File: src/rtl/lcd_timing_pkg.sv
`default_nettype none
// ============================================================================
// Module      : lcd_timing_pkg
// Description : Panel IDs, per-mode RGB LCD timing constants, coordinate width
//               and the ID-to-mode decode shared by the LCD driver files.
// Revision    : 1.0 - initial release
// ============================================================================
package lcd_timing_pkg;

  localparam int COORD_W = 11;

  localparam logic [15:0] ID_4342 = 16'h4342;
  localparam logic [15:0] ID_7084 = 16'h7084;
  localparam logic [15:0] ID_7016 = 16'h7016;

  typedef enum logic [1:0] {
    MODE_4342 = 2'd0,
    MODE_7084 = 2'd1,
    MODE_7016 = 2'd2
  } lcd_mode_t;

  typedef struct packed {
    logic [COORD_W-1:0] h_sync;
    logic [COORD_W-1:0] h_back;
    logic [COORD_W-1:0] h_disp;
    logic [COORD_W-1:0] h_front;
    logic [COORD_W-1:0] h_total;
    logic [COORD_W-1:0] v_sync;
    logic [COORD_W-1:0] v_back;
    logic [COORD_W-1:0] v_disp;
    logic [COORD_W-1:0] v_front;
    logic [COORD_W-1:0] v_total;
  } lcd_timing_t;

  // 480x272
  localparam logic [COORD_W-1:0] H_SYNC_4342  = 11'd41;
  localparam logic [COORD_W-1:0] H_BACK_4342  = 11'd2;
  localparam logic [COORD_W-1:0] H_DISP_4342  = 11'd480;
  localparam logic [COORD_W-1:0] H_FRONT_4342 = 11'd2;
  localparam logic [COORD_W-1:0] H_TOTAL_4342 = 11'd525;
  localparam logic [COORD_W-1:0] V_SYNC_4342  = 11'd10;
  localparam logic [COORD_W-1:0] V_BACK_4342  = 11'd2;
  localparam logic [COORD_W-1:0] V_DISP_4342  = 11'd272;
  localparam logic [COORD_W-1:0] V_FRONT_4342 = 11'd2;
  localparam logic [COORD_W-1:0] V_TOTAL_4342 = 11'd286;

  // 800x480
  localparam logic [COORD_W-1:0] H_SYNC_7084  = 11'd128;
  localparam logic [COORD_W-1:0] H_BACK_7084  = 11'd88;
  localparam logic [COORD_W-1:0] H_DISP_7084  = 11'd800;
  localparam logic [COORD_W-1:0] H_FRONT_7084 = 11'd40;
  localparam logic [COORD_W-1:0] H_TOTAL_7084 = 11'd1056;
  localparam logic [COORD_W-1:0] V_SYNC_7084  = 11'd2;
  localparam logic [COORD_W-1:0] V_BACK_7084  = 11'd33;
  localparam logic [COORD_W-1:0] V_DISP_7084  = 11'd480;
  localparam logic [COORD_W-1:0] V_FRONT_7084 = 11'd10;
  localparam logic [COORD_W-1:0] V_TOTAL_7084 = 11'd525;

  // 1024x600
  localparam logic [COORD_W-1:0] H_SYNC_7016  = 11'd20;
  localparam logic [COORD_W-1:0] H_BACK_7016  = 11'd140;
  localparam logic [COORD_W-1:0] H_DISP_7016  = 11'd1024;
  localparam logic [COORD_W-1:0] H_FRONT_7016 = 11'd160;
  localparam logic [COORD_W-1:0] H_TOTAL_7016 = 11'd1344;
  localparam logic [COORD_W-1:0] V_SYNC_7016  = 11'd3;
  localparam logic [COORD_W-1:0] V_BACK_7016  = 11'd20;
  localparam logic [COORD_W-1:0] V_DISP_7016  = 11'd600;
  localparam logic [COORD_W-1:0] V_FRONT_7016 = 11'd12;
  localparam logic [COORD_W-1:0] V_TOTAL_7016 = 11'd635;

  localparam lcd_timing_t T_4342 = '{H_SYNC_4342, H_BACK_4342, H_DISP_4342,
                                     H_FRONT_4342, H_TOTAL_4342, V_SYNC_4342,
                                     V_BACK_4342, V_DISP_4342, V_FRONT_4342,
                                     V_TOTAL_4342};
  localparam lcd_timing_t T_7084 = '{H_SYNC_7084, H_BACK_7084, H_DISP_7084,
                                     H_FRONT_7084, H_TOTAL_7084, V_SYNC_7084,
                                     V_BACK_7084, V_DISP_7084, V_FRONT_7084,
                                     V_TOTAL_7084};
  localparam lcd_timing_t T_7016 = '{H_SYNC_7016, H_BACK_7016, H_DISP_7016,
                                     H_FRONT_7016, H_TOTAL_7016, V_SYNC_7016,
                                     V_BACK_7016, V_DISP_7016, V_FRONT_7016,
                                     V_TOTAL_7016};

  // Unknown panel IDs fall back to the smallest (480x272) timing set.
  function automatic lcd_mode_t mode_from_id(input logic [15:0] id);
    case (id)
      ID_7084: mode_from_id = MODE_7084;
      ID_7016: mode_from_id = MODE_7016;
      default: mode_from_id = MODE_4342;
    endcase
  endfunction

endpackage
`default_nettype wire

File: src/rtl/lcd_timing_lut.sv
`default_nettype none
// ============================================================================
// Module      : lcd_timing_lut
// Description : Combinational lookup from the latched panel mode to its full
//               timing set, plus the active resolution.
// Revision    : 1.0 - initial release
// ============================================================================
module lcd_timing_lut
  import lcd_timing_pkg::*;
(
  input  lcd_mode_t          mode,
  output lcd_timing_t        timing,
  output logic [COORD_W-1:0] h_disp,
  output logic [COORD_W-1:0] v_disp
);

  // Select the timing set for the latched mode.
  always_comb begin
    timing = T_4342;
    case (mode)
      MODE_7084: timing = T_7084;
      MODE_7016: timing = T_7016;
      default:   timing = T_4342;
    endcase
  end

  assign h_disp = timing.h_disp;
  assign v_disp = timing.v_disp;

endmodule
`default_nettype wire

File: src/rtl/lcd_driver.sv
`default_nettype none
// ============================================================================
// Module      : lcd_driver
// Description : RGB-parallel LCD timing generator. Counts pixels/lines,
//               latches the panel mode at frame boundaries, and decodes
//               HSYNC/VSYNC/DE plus a one-cycle-early pixel request.
// Revision    : 1.0 - initial release
// ============================================================================
module lcd_driver
  import lcd_timing_pkg::*;
(
  input  logic               lcd_pclk,
  input  logic               rst,
  input  logic [15:0]        lcd_id,
  input  logic [23:0]        pixel_data,
  output logic [COORD_W-1:0] pixel_xpos,
  output logic [COORD_W-1:0] pixel_ypos,
  output logic [COORD_W-1:0] h_disp,
  output logic [COORD_W-1:0] v_disp,
  output logic               lcd_hs,
  output logic               lcd_vs,
  output logic               lcd_de,
  output logic [23:0]        lcd_rgb,
  output logic               lcd_bl,
  output logic               frame_start
);

  lcd_mode_t          r_mode;
  lcd_timing_t        w_t;
  logic [COORD_W-1:0] r_h_cnt;
  logic [COORD_W-1:0] r_v_cnt;
  logic               w_h_last;
  logic               w_v_last;
  logic [COORD_W-1:0] w_h_start;
  logic [COORD_W-1:0] w_h_end;
  logic [COORD_W-1:0] w_v_start;
  logic [COORD_W-1:0] w_v_end;
  logic               w_h_act;
  logic               w_h_req;
  logic               w_v_act;
  logic               w_unused_front;

  lcd_timing_lut u_lut (
    .mode   (r_mode),
    .timing (w_t),
    .h_disp (h_disp),
    .v_disp (v_disp)
  );

  // Front porches are already folded into the totals.
  assign w_unused_front = ^{w_t.h_front, w_t.v_front};

  assign w_h_last  = (r_h_cnt == w_t.h_total - 11'd1);
  assign w_v_last  = (r_v_cnt == w_t.v_total - 11'd1);
  assign w_h_start = w_t.h_sync + w_t.h_back;
  assign w_h_end   = w_h_start + w_t.h_disp;
  assign w_v_start = w_t.v_sync + w_t.v_back;
  assign w_v_end   = w_v_start + w_t.v_disp;

  // Mode only changes on reset or the last cycle of a frame, so a frame
  // always runs to completion with a single timing set.
  always_ff @(posedge lcd_pclk) begin
    if (rst || (w_h_last && w_v_last)) begin
      r_mode <= mode_from_id(lcd_id);
    end
  end

  // Pixel and line counters; both wrap together at frame end.
  always_ff @(posedge lcd_pclk) begin
    if (rst) begin
      r_h_cnt <= '0;
      r_v_cnt <= '0;
    end else if (w_h_last) begin
      r_h_cnt <= '0;
      r_v_cnt <= w_v_last ? '0 : r_v_cnt + 11'd1;
    end else begin
      r_h_cnt <= r_h_cnt + 11'd1;
    end
  end

  // Backlight turns on once reset is released.
  always_ff @(posedge lcd_pclk) begin
    if (rst) begin
      lcd_bl <= 1'b0;
    end else begin
      lcd_bl <= 1'b1;
    end
  end

  // Sync/DE decode; the request window leads DE by one cycle so a registered
  // pixel source lines up with DE.
  always_comb begin
    w_h_act     = (r_h_cnt >= w_h_start) && (r_h_cnt < w_h_end);
    w_h_req     = (r_h_cnt >= w_h_start - 11'd1) && (r_h_cnt < w_h_end - 11'd1);
    w_v_act     = (r_v_cnt >= w_v_start) && (r_v_cnt < w_v_end);
    lcd_hs      = (r_h_cnt >= w_t.h_sync);
    lcd_vs      = (r_v_cnt >= w_t.v_sync);
    lcd_de      = w_h_act && w_v_act;
    lcd_rgb     = lcd_de ? pixel_data : 24'h0;
    frame_start = (r_h_cnt == '0) && (r_v_cnt == '0) && !rst;
    pixel_xpos  = '0;
    pixel_ypos  = '0;
    if (w_h_req && w_v_act) begin
      pixel_xpos = r_h_cnt - (w_h_start - 11'd1);
      pixel_ypos = r_v_cnt - w_v_start;
    end
  end

endmodule
`default_nettype wire

File: config.mk
export PLATFORM = ihp-sg13g2
export DESIGN_NAME = lcd_driver
export DESIGN_NICKNAME = d
export VERILOG_FILES = /design/src/rtl/lcd_timing_pkg.sv /design/src/rtl/lcd_timing_lut.sv /design/src/rtl/lcd_driver.sv
export SDC_FILE = /design/constraint.sdc
export NUM_CORES = 1
export LEC_CHECK = 0
export BUFFER_PORTS_ARGS = -buffer_cell sg13g2_buf_1
export CORE_UTILIZATION = 54
export DETAILED_ROUTE_END_ITERATION = 6
export GPL_TIMING_DRIVEN = 0
export PLACE_DENSITY = 0.82
export SYNTH_ARGS = -nofsm -noshare
export SYNTH_HDL_FRONTEND = slang
export SYNTH_SLANG_ARGS = --single-unit
File: constraint.sdc
create_clock -name lcd_pclk -period 2.1 [get_ports lcd_pclk]
set_input_delay 0.315 -clock lcd_pclk [delete_from_list [all_inputs] [get_ports lcd_pclk]]
set_output_delay 0.315 -clock lcd_pclk [all_outputs]
set_load 0.05 [all_outputs]
File: ihp-sg13g2_excerpts/config.mk
# Excerpt of ihp-sg13g2/config.mk
# A value set with ?= is a default, which the design's own settings replace.
export DONT_USE_CELLS += \
sg13g2_lgcp_1 \
sg13g2_sighold \
sg13g2_slgcp_1 \
sg13g2_dfrbp_2
export CORE_MARGIN ?= 17.5
export PLACE_DENSITY ?= 0.65
export MIN_ROUTING_LAYER    ?= Metal2
export MAX_ROUTING_LAYER    ?= Metal5
File: ihp-sg13g2_excerpts/tech.lef
# Excerpt of ihp-sg13g2/lef/sg13g2_tech.lef
LAYER Metal1
  TYPE ROUTING ;
  DIRECTION HORIZONTAL ;
  PITCH 0.42 ;
  WIDTH 0.16 ;
END Metal1
LAYER Metal2
  TYPE ROUTING ;
  DIRECTION VERTICAL ;
  PITCH 0.48 ;
  WIDTH 0.20 ;
END Metal2
LAYER Metal3
  TYPE ROUTING ;
  DIRECTION HORIZONTAL ;
  PITCH 0.42 ;
  WIDTH 0.20 ;
END Metal3
LAYER Metal4
  TYPE ROUTING ;
  DIRECTION VERTICAL ;
  PITCH 0.48 ;
  WIDTH 0.20 ;
END Metal4
LAYER Metal5
  TYPE ROUTING ;
  DIRECTION HORIZONTAL ;
  PITCH 0.42 ;
  WIDTH 0.20 ;
END Metal5
# Excerpt of ihp-sg13g2/lef/sg13g2_stdcell.lef
SITE CoreSite
  CLASS CORE ;
  SIZE 0.48 BY 3.78 ;
END CoreSite
File: ihp-sg13g2_excerpts/setRC.tcl
# Excerpt of ihp-sg13g2/setRC.tcl
# Resistance in kohm and capacitance in pF, per um of wire. Final timing uses extracted values instead.
set_layer_rc -layer Metal2 -resistance 2.53519E-03 -capacitance 1.69121E-04
set_layer_rc -layer Metal3 -resistance 1.54329E-03 -capacitance 1.82832E-04
set_layer_rc -layer Metal4 -resistance 6.31424E-04 -capacitance 1.66454E-04
set_layer_rc -layer Metal5 -resistance 6.84051E-04 -capacitance 8.57431E-05
set_wire_rc -signal -resistance 2.07259E-03 -capacitance 1.73072E-04
set_wire_rc -clock -resistance 2.48603E-03 -capacitance 1.44812E-04
File: ihp-sg13g2_excerpts/cells.lib
/* Parts of the Liberty data used for synthesis and timing (excerpt, values as in the source). It
   holds, for a selection of cell families, the type with the most total area after synthesis. It
   also covers part of the worst setup path after synthesis. Some of that path's arcs have their
   delay table, with only the index points near the path's slews and loads. Of an arc's conditions,
   only those that set its delay on the path are kept. Further tables are examples, with their first
   few index points only. Other cells, attributes and tables are omitted. */
/* ihp-sg13g2/lib/sg13g2_stdcell_typ_1p20V_25C.lib */
library (sg13g2_stdcell_typ_1p20V_25C) {
  delay_model : table_lookup;
  capacitive_load_unit (1,pf);
  leakage_power_unit : "1pW";
  time_unit : "1ns";
  voltage_unit : "1V";
  nom_temperature : 25;
  nom_voltage : 1.2;
  operating_conditions (sg13g2_stdcell_typ_1p20V_25C) {
    process : 1;
    temperature : 25;
    voltage : 1.2;
  }
  power_lut_template (POWER_7x7ds1) {
    variable_1 : input_transition_time;
    variable_2 : total_output_net_capacitance;
  }
  lu_table_template (TIMING_DELAY_7x7ds1) {
    variable_1 : input_net_transition;
    variable_2 : total_output_net_capacitance;
  }
  power_lut_template (passive_POWER_7x1ds1) {
    variable_1 : input_transition_time;
  }
  cell (sg13g2_a21o_1) {
    area : 12.7008;
    pin (X) {
      direction : "output";
      function : "((A1*A2)+B1)";
      max_capacitance : 0.3;
      timing () {
        related_pin : "A1";
        timing_sense : positive_unate;
        timing_type : combinational;
        when : "!B1";
        cell_rise (TIMING_DELAY_7x7ds1) {
          index_1 ("0.0186, 0.0966, 0.174");
          index_2 ("0.001, 0.0234, 0.039");
          values ( \
            "0.0807687, 0.15146, 0.195473", \
            "0.116643, 0.187459, 0.231451", \
            "0.142067, 0.214006, 0.258032" \
          );
        }
      }
    }
    pin (A1) {
      direction : "input";
      capacitance : 0.00271758;
    }
    pin (A2) {
      direction : "input";
      capacitance : 0.00280734;
    }
    pin (B1) {
      direction : "input";
      capacitance : 0.00263163;
    }
  }
  cell (sg13g2_and2_1) {
    area : 9.072;
    cell_leakage_power : 137.61;
    pin (X) {
      direction : "output";
      function : "(A*B)";
      max_capacitance : 0.3;
    }
    pin (A) {
      direction : "input";
      capacitance : 0.00254256;
    }
    pin (B) {
      direction : "input";
      capacitance : 0.00253612;
    }
  }
  cell (sg13g2_and3_1) {
    area : 12.7008;
    pin (X) {
      direction : "output";
      function : "(A*B*C)";
      max_capacitance : 0.3;
      timing () {
        related_pin : "A";
        timing_sense : positive_unate;
        timing_type : combinational;
        cell_rise (TIMING_DELAY_7x7ds1) {
          index_1 ("0.0186, 0.0966");
          index_2 ("0.001, 0.0234");
          values ( \
            "0.0899004, 0.165508", \
            "0.1217, 0.197818" \
          );
        }
      }
    }
    pin (A) {
      direction : "input";
      capacitance : 0.00253572;
    }
    pin (B) {
      direction : "input";
      capacitance : 0.00251441;
    }
    pin (C) {
      direction : "input";
      capacitance : 0.00252248;
    }
  }
  cell (sg13g2_and4_1) {
    area : 14.5152;
    pin (X) {
      direction : "output";
      function : "(A*B*C*D)";
      max_capacitance : 0.3;
      timing () {
        related_pin : "A";
        timing_sense : positive_unate;
        timing_type : combinational;
        cell_rise (TIMING_DELAY_7x7ds1) {
          index_1 ("0.0186, 0.0966");
          index_2 ("0.001, 0.0234");
          values ( \
            "0.113783, 0.19665", \
            "0.14386, 0.227413" \
          );
        }
      }
    }
    pin (A) {
      direction : "input";
      capacitance : 0.00236977;
    }
    pin (B) {
      direction : "input";
      capacitance : 0.00249579;
    }
    pin (C) {
      direction : "input";
      capacitance : 0.00249119;
    }
    pin (D) {
      direction : "input";
      capacitance : 0.00249915;
    }
  }
  cell (sg13g2_buf_16) {
    area : 45.36;
    pin (X) {
      direction : "output";
      function : "A";
      max_capacitance : 4.8;
      timing () {
        related_pin : "A";
        timing_sense : positive_unate;
        timing_type : combinational;
        cell_rise (TIMING_DELAY_7x7ds1) {
          index_1 ("0.0186, 0.0966, 0.174");
          index_2 ("0.001, 0.3744");
          values ( \
            "0.0559696, 0.129942", \
            "0.09361, 0.168776", \
            "0.118026, 0.195208" \
          );
        }
      }
    }
    pin (A) {
      direction : "input";
      capacitance : 0.0170499;
    }
  }
  cell (sg13g2_buf_8) {
    area : 23.5872;
    pin (X) {
      direction : "output";
      function : "A";
      max_capacitance : 2.4;
      timing () {
        related_pin : "A";
        timing_sense : positive_unate;
        timing_type : combinational;
        cell_fall (TIMING_DELAY_7x7ds1) {
          index_1 ("0.0186, 0.0966");
          index_2 ("0.001, 0.1872");
          values ( \
            "0.0630408, 0.128584", \
            "0.100198, 0.166951" \
          );
        }
      }
    }
    pin (A) {
      direction : "input";
      capacitance : 0.00856578;
    }
  }
  cell (sg13g2_dfrbpq_1) {
    area : 48.9888;
    cell_leakage_power : 510.516;
    pin (Q) {
      direction : "output";
      function : "IQ";
      max_capacitance : 0.3;
      timing () {
        related_pin : "CLK";
        timing_sense : non_unate;
        timing_type : rising_edge;
        cell_fall (TIMING_DELAY_7x7ds1) {
          index_1 ("0.0186, 0.0966");
          index_2 ("0.001, 0.0234, 0.039");
          values ( \
            "0.154285, 0.209118, 0.243731", \
            "0.191894, 0.246853, 0.281603" \
          );
        }
      }
    }
    pin (CLK) {
      direction : "input";
      capacitance : 0.00276968;
      internal_power () {
        rise_power (passive_POWER_7x1ds1) {
          index_1 ("0.0186, 0.0966, 0.174");
          values ( \
            "0.0110468, 0.0106605, 0.0106869" \
          );
        }
      }
    }
    pin (D) {
      direction : "input";
      capacitance : 0.00141962;
    }
    pin (RESET_B) {
      direction : "input";
      capacitance : 0.00508666;
    }
    ff (IQ,IQN) {
      clear : "RESET_B'";
      clocked_on : "CLK";
      next_state : "D";
    }
  }
  cell (sg13g2_nand2b_1) {
    area : 9.072;
    pin (Y) {
      direction : "output";
      function : "!(!A_N*B)";
      max_capacitance : 0.3;
      timing () {
        related_pin : "A_N";
        timing_sense : positive_unate;
        timing_type : combinational;
        cell_fall (TIMING_DELAY_7x7ds1) {
          index_1 ("0.0186, 0.0966, 0.174");
          index_2 ("0.001, 0.0234, 0.039");
          values ( \
            "0.0626503, 0.158686, 0.222765", \
            "0.0948581, 0.191487, 0.25572", \
            "0.11484, 0.211766, 0.276001" \
          );
        }
      }
    }
    pin (A_N) {
      direction : "input";
      capacitance : 0.00224218;
    }
    pin (B) {
      direction : "input";
      capacitance : 0.00302537;
    }
  }
  cell (sg13g2_o21ai_1) {
    area : 9.072;
    cell_leakage_power : 126.64;
    pin (Y) {
      direction : "output";
      function : "!((A1+A2)*B1)";
      max_capacitance : 0.3;
    }
    pin (A1) {
      direction : "input";
      capacitance : 0.00337155;
    }
    pin (A2) {
      direction : "input";
      capacitance : 0.0033406;
    }
    pin (B1) {
      direction : "input";
      capacitance : 0.00320963;
    }
  }
  cell (sg13g2_xnor2_1) {
    area : 14.5152;
    cell_leakage_power : 194.767;
    pin (Y) {
      direction : "output";
      function : "!(A^B)";
      max_capacitance : 0.3;
      internal_power () {
        related_pin : "B";
        rise_power (POWER_7x7ds1) {
          index_1 ("0.0186, 0.0966, 0.174");
          index_2 ("0.001, 0.0234");
          values ( \
            "0.00795466, 0.0079216", \
            "0.00761747, 0.00777512", \
            "0.00762305, 0.00778906" \
          );
        }
      }
    }
    pin (A) {
      direction : "input";
      capacitance : 0.00562179;
    }
    pin (B) {
      direction : "input";
      capacitance : 0.00508831;
    }
  }
}
# == Yosys cells after proc, flatten, opt, wreduce, memory -nomap -nowiden ==
# Index checks and enable logic that the tools add are counted.
# word_totals
reg_bits,25
latch_bits,0
mem_bits_rw,0
mem_bits_ro,0
in_bits,42
output_inout_bits,73
word_cells,50
mem_count,0
# classes
addsub,12
multipliers,0
n_div,0
order_cmp,8
eq_ne,6
shifts,0
n_mux,7
bitwise,0
reduce_logical,13
# ops
operator,n
one-hot mux 107 bit (2 select lines),1
greater-or-equal comparator 11 bit,5
adder 11 bit,4
"subtractor 11 x 1 -> 11 bit, second input constant",4
less-than comparator 11 bit,3
2-to-1 mux 11 bit,3
"== test 16 x 15 -> 1 bit, second input constant",2
2-to-1 mux 24 bit,1
"adder 11 x 1 -> 11 bit, second input constant",2
== test 11 bit,2
zero test 11 bit,2
subtractor 11 bit,2
logical AND 1 bit,8
one-hot mux 2 bit (2 select lines),1
"== test 2 x 1 -> 1 bit, second input constant",1
"== test 2 bit, second input constant",1
OR reduction 2 bit,1
zero test 1 bit,1
logical OR 1 bit,1
2-to-1 mux 1 bit,1

# == Logic depth before layout (Yosys ltp) ==
# depth
word_depth,9
ltp_mapped,13
ltp_nobuf,8

# == Modules after synthesis ==
# Synthesis repeated with hierarchy kept, for this count alone.
# unflattened
hier_cells,1428
area_unflattened_um2,14655.3
# by_module_without_submodules
mod,instances,cells_each,area_per_inst_um2
lcd_driver,1,1294,13661.0
lcd_timing_lut,1,134,994.3

# == Worst setup path after synthesis ==
# OpenSTA, ideal clock, no wires.
# synth_path
path_type,reg2out
from,register r_mode[1]
to,output lcd_rgb[14]
arrival_ps,1591
required_time_ps,1785
setup_slack_ps,194
stages_incl_launch_ff,13
n_path_buf,5
path_cell_list,dfrbpq_1 > buf_8 > nand2b_1 > buf_4 > buf_2 > a22oi_1 > a21o_1 > a21o_1 > and4_1 > and3_1 > buf_8 > buf_16 > and2_1
# synth_via
elab_cells_between_ends,15
classes_between,add/sub (4); order compare (4); eq/ne (2); mux (2); reduce/logical (3)
# synth_lines
item,line_no,rtl
from (decl),lcd_driver.sv:28,lcd_mode_t r_mode;
from (signal assigned),lcd_driver.sv:64,r_mode <= mode_from_id(lcd_id);
== test 2 bit / == test 2 x 1 -> 1 bit (equally long branches),lcd_timing_lut.sv:20,case (mode)
one-hot mux 107 bit (2 select lines) *,lcd_timing_lut.sv:20,
via v_disp[4],lcd_driver.sv:19,"output logic [COORD_W-1:0] v_disp,"
adder 11 bit *,lcd_driver.sv:58,assign w_v_end = w_v_start + w_t.v_disp;
less-than comparator 11 bit *,lcd_driver.sv:95,w_v_act = (r_v_cnt >= w_v_start) && (r_v_cnt < w_v_end);
logical AND 1 bit *,lcd_driver.sv:95,
logical AND 1 bit *,lcd_driver.sv:98,lcd_de = w_h_act && w_v_act;
via lcd_de,lcd_driver.sv:22,"output logic lcd_de,"
2-to-1 mux 24 bit *,lcd_driver.sv:99,lcd_rgb = lcd_de ? pixel_data : 24'h0;
to (decl),lcd_driver.sv:23,"output logic [23:0] lcd_rgb,"
# The timed path passes the listed nets; every way through them passes the cells marked *.

# == Final worst setup path ==
# layout_path
from,register r_mode[0]
to,output lcd_rgb[22]
# layout_via
elab_chain_len,8
elab_cells_between_ends,15
classes_between,add/sub (4); order compare (4); eq/ne (2); mux (2); reduce/logical (3)
# layout_rtl
item,line_no
== test 2 bit / == test 2 x 1 -> 1 bit (equally long branches),lcd_timing_lut.sv:20
one-hot mux 107 bit (2 select lines) *,lcd_timing_lut.sv:20
adder 11 bit (on tied branches),"lcd_driver.sv:55, lcd_driver.sv:57"
adder 11 bit (on tied branches),"lcd_driver.sv:56, lcd_driver.sv:58"
less-than comparator 11 bit (on tied branches),"lcd_driver.sv:93, lcd_driver.sv:95"
logical AND 1 bit (on tied branches),"lcd_driver.sv:93, lcd_driver.sv:95"
logical AND 1 bit *,lcd_driver.sv:98
2-to-1 mux 24 bit *,lcd_driver.sv:99
# Every way passes the cells marked *; elsewhere a longest branch is shown, timed or not.

# == Cells and area after synthesis, for the excerpt's cell types ==
# synth_cell_usage
cell,n,area_um2
dfrbpq_1,25,1224.7
xnor2_1,30,435.5
and2_1,37,335.7
o21ai_1,35,317.5
buf_8,5,117.9
a21o_1,9,114.3
and3_1,8,101.6
buf_16,2,90.7
nand2b_1,10,90.7
and4_1,2,29.0
other types (25),289,2627.0
all cells,452,5484.7

# == Slew, load and delay along the worst setup path after synthesis ==
# OpenSTA, ideal clock, no wires.
# synth_launch
path_type,reg2out
launch_clock_arrival_ns,0.0000
# synth_path_arcs
cell,pins,edges,in_slew_ns,load_pF,arc_delay_ns,out_arrival_ns
dfrbpq_1,CLK -> Q,rise -> fall,0.0000,0.0084,0.1635,0.1635
buf_8,A -> X,fall -> fall,0.0358,0.0235,0.0792,0.2426
nand2b_1,A_N -> Y,fall -> fall,0.0249,0.0036,0.0762,0.3188
buf_4,A -> X,fall -> fall,0.0367,0.0362,0.0956,0.4144
buf_2,A -> X,fall -> fall,0.0424,0.0763,0.1673,0.5817
a22oi_1,A2 -> Y,fall -> rise,0.1255,0.0028,0.1099,0.6916
a21o_1,A2 -> X,rise -> rise,0.0774,0.0027,0.1152,0.8067
a21o_1,A1 -> X,rise -> rise,0.0284,0.0049,0.0976,0.9043
and4_1,A -> X,rise -> rise,0.0358,0.0113,0.1586,1.0629
and3_1,A -> X,rise -> rise,0.0705,0.0087,0.1372,1.2001
buf_8,A -> X,rise -> rise,0.0545,0.0476,0.0917,1.2918
buf_16,A -> X,rise -> rise,0.0383,0.0733,0.0799,1.3716
and2_1,B -> X,rise -> rise,0.0328,0.0500,0.2196,1.5913
# synth_capture
arrival_ns,1.5913
required_time_ns,1.7850
setup_slack_ns,0.1937

==> metrics.md <==
| Metric | Value |
|---|---|
| Worst hold path type | `input port to flip-flop` |
| Post-Syn Area | `approximately 5500 um2` |
| Placement Setup Slack | `-0.8712 ns` |
| Area Growth Syn to Fin | `50.28%` |
| Number of global-route vias before repair | `roughly 3800` |
| Rel. slew slack | `roughly 83%` |
| Power density cells | `118.9 nW/um2` |
| CTS tree | `done` |
| # DRC | `0` |
| Share of cells above drive strength 1 | `a little over a fifth` |
| Seq pwr share | `~66%` |
| Max Fclk | `approximately 430 MHz` |
| Clk pin slew, worst setup/hold paths | `approximately 0.060 ns` |
| Fillers | `around 380` |
| Final Hold Violating Endpoints | `0` |
| Synth cell types | `35` |
| Gr busiest metal | `Metal2` |
| Final min period | `2.344 ns` |
| Antenna violations before repair | `0` |
| Util after Layout | `a little over four fifths` |
| Crit path capture | `lcd_rgb[22]` |
| Syn Area/Cell | `roughly 12 um2` |
| Max Fanout on Critical Path | `8` |
| Total of warnings raised by yosys | `1` |
| Post-Route WL | `around 19000 um` |
| Combinational share of power | `11.4%` |
| DRT iter0 DRCs | `521` |
| First-pass GRT wire length | `between 20000 and 30000 um` |
| Startpoint types | `flip-flop` |
| Clock insertion delay at the later pin of the skew report | `roughly 0.21 ns` |
| RSZ-0062 raised after global routing | `true` |
| CP required | `between 1.5 and 2 ns` |
| Hold Crit Depth | `3` |
| Fin nets | `between 700 and 800` |
| Worst reg2reg path depth | `12` |
| Setup-failing EPs final | `45` |
| Clock Skew | `0.007703 ns` |
| Antenna Cells | `0` |
| # IOs | `between 100 and 150` |
| Worst R2R Start | `r_mode[1]` |
| Clock Path Buffers | `2` |
| Final setup margin | `-0.2439 ns` |
| Switching Power | `203.5 uW` |
| Tapcell count | `0` |
| Outcome | `complete, but fails checks` |
| Critical Path End Type | `output pin` |
| Max cap viols | `0` |
| Leakage dissipation | `~190 nW` |
| WL/cell | `roughly 28 um` |
| RR Endpoint | `r_mode[0]` |
| Internal power | `slightly below 800 uW` |
| Largest net degree at the start of global routing | `11` |
| GRT Metal2 Usage | `about a third` |
| R2R setup slack | `~0.12 ns` |
| Sequential cell area fraction in the yosys report | `22.33%` |
| Core Region | `approximately 9900 um2` |
| Detailed placement HPWL | `12590 um` |
| First-pass iteration count of the detailed router | `5` |
| CP startpoint | `r_mode[0]` |
| CP Data Arrival Time | `slightly above 2 ns` |
| Grt Metal4 use | `1.406%` |
| Yosys reg bits | `25` |
| Worst slew pin tran | `~0.43 ns` |
| DR vias | `approximately 4200` |
| Metal3 Use GR | `between 10% and 20%` |
| Total global routing overflow | `0` |
| GPL Wtd Cong | `0.5834` |
| Max-fanout violation count | `0` |
| Final Max Slew Viols | `0` |
| Global-route usage over all layers | `a little over an eighth` |
| Width of the die | `between 100 and 150 um` |
| CTS H-tree depth | `2` |
| Final ANT Viol Nets | `0` |
| Number of CTS-inserted buffers | `5` |
| Post-CTS Hold Fix Bufs | `0` |
| Synth Flop Type | `dfrbpq_1` |
| Starting Density | `about 56%` |
| Vias per cell | `6.304` |
| Critical path class | `flip-flop to output pin` |
| CTS root buffer | `buf_4` |
| Rows | `26` |
| Cells after synthesis | `roughly 450` |
| # port buffers | `103` |
| DIE HEIGHT | `135.8 um` |
| DIE AREA | `approximately 18000 um2` |
| VDD IR max | `2.162 mV` |
| CTS sink cnt | `25` |
| Fin crit share | `111.6%` |
| Sw Ratio | `20.77%` |
| Power share of the clock group | `22.4%` |
| Failing checks | `setup timing` |
power by group through the flow:
stage	Combinational [mW]	Clock, mW	Sequential (mW)
CTS	0.103	0.224	0.648
global placement	0.0957	0	0.658
finish	0.112	0.219	0.649
detailed placement	0.102	0	0.659
global route	0.123	0.245	0.648
floorplan	0.0678	0	0.660
cell usage after synthesis, types with 4 or more instances:
cell | count | area (um2)
nand2b_1 | 10 | 90.72
nor4_1 | 11 | 119.8
o21ai_1 | 35 | 317.5
nand3_1 | 13 | 117.9
a22oi_1 | 7 | 75.94
dfrbpq_1 | 25 | 1225
buf_8 | 5 | 117.9
buf_2 | 13 | 117.9
xnor2_1 | 30 | 435.5
and3_1 | 8 | 101.6
and2_1 | 37 | 335.7
or2_1 | 5 | 45.36
nor2b_1 | 7 | 63.50
a21oi_1 | 25 | 226.8
nor2_1 | 42 | 304.8
buf_4 | 5 | 72.58
nor2_2 | 10 | 108.9
xor2_1 | 9 | 130.6
nor3_1 | 14 | 127.0
a21o_1 | 9 | 114.3
buf_1 | 40 | 290.3
nand2_1 | 31 | 225.0
inv_1 | 18 | 97.98
or3_1 | 4 | 50.80
a221oi_1 | 9 | 130.6
nand4_1 | 13 | 141.5
how the worst min path moves through the flow:
stage / slack [ns] / endpoint / startpoint
floorplan: 0.33 / r_v_cnt[10] / r_v_cnt[10]
global placement: 0.38 / r_h_cnt[10] / r_h_cnt[10]
detailed placement: 0.37 / r_v_cnt[5] / r_v_cnt[5]
CTS: 0.28 / r_mode[1] / lcd_id[4]
global route: 0.28 / r_mode[1] / lcd_id[4]
finish: 0.29 / r_mode[1] / lcd_id[4]
metal layers:
layer | vias to the layer above | wire length [um] | part of all wire [%]
Metal5 | - | 191 | 1.0
Metal1 | 1900 | - | -
Metal2 | 1876 | 8382 | 45
Metal4 | 28 | 2106 | 11
Metal3 | 363 | 8012 | 43
repair_timing:
item	4_1_cts	5_1_grt
resized for setup	186	37
pin swaps	46	20
setup buffers	23	16
endpoints found under the setup margin	66	60
gates cloned	0	0
sequential cells by signal, indices dropped and copies added, names as in the netlist:
register  flops
lcd_bl        1
r_mode        2
r_v_cnt      11
r_h_cnt      11
cell usage in the layout, fill, tap and decap left out, types with 13 or more instances in the layout:
cell type  count
and2_1        20
nand2_1       30
inv_1         19
nor3_1        13
and2_2        17
dfrbpq_1      23
o21ai_1       35
buf_2         19
buf_1        144
tiehi         25
nand3_1       13
nor2_1        41
buf_8         56
a21oi_1       19
xnor2_1       30
nand4_1       13
critical path, cell delays in order, from the launching register on:
cell	delay, ns
dfrbpq_2	0.20
buf_8	0.08
nand2b_1	0.09
buf_8	0.11
buf_16	0.07
buf_16	0.07
a22oi_1	0.11
a21o_1	0.15
a21o_1	0.13
and4_1	0.19
and3_1	0.15
buf_8	0.10
buf_16	0.07
buf_16	0.07
and2_1	0.12
buf_8	0.10
final cells by class:
cell class | count | area (um2) | share of cell area [%]
clock buffer | 5 | 72.58 | 0.8805
tie | 36 | 261.3 | 3.170
sequential | 25 | 1228 | 14.90
multi-input combinational | 340 | 3525 | 42.77
timing repair buffer | 171 | 2322 | 28.18
clock inverter | 3 | 16.33 | 0.1981
inverter | 20 | 134.3 | 1.629
buffer | 61 | 682.2 | 8.276
stage by stage:
| stage | area [um2] | TNS, ns | hold slack, ns | power [mW] | std cells |
|---|---|---|---|---|---|
| after global placement | 6479 | 0 | 0.3805 | 0.7542 | 589 |
| after global routing | 8243 | -11.02 | 0.2756 | 1.016 | 661 |
| final | 8243 | -7.816 | 0.2872 | 0.9802 | 661 |
| after CTS | 8029 | -3.361 | 0.2802 | 0.9755 | 648 |
| after detailed placement | 6704 | -31.90 | 0.3730 | 0.7608 | 620 |
| after floorplan | 5732 | 0 | 0.3339 | 0.7274 | 486 |
cell families after synthesis:
logic type	Yosys count	synth area share (%)
AO/OA/AOI/OAI	85	15.77
XOR/XNOR	39	10.32
buffers and inverters	85	14.89
flip-flops	25	22.33
multiplexers	3	0.9924
other	2	0.2647
AND/OR/NAND/NOR	213	35.43
(Power assumes the default switching activity.)
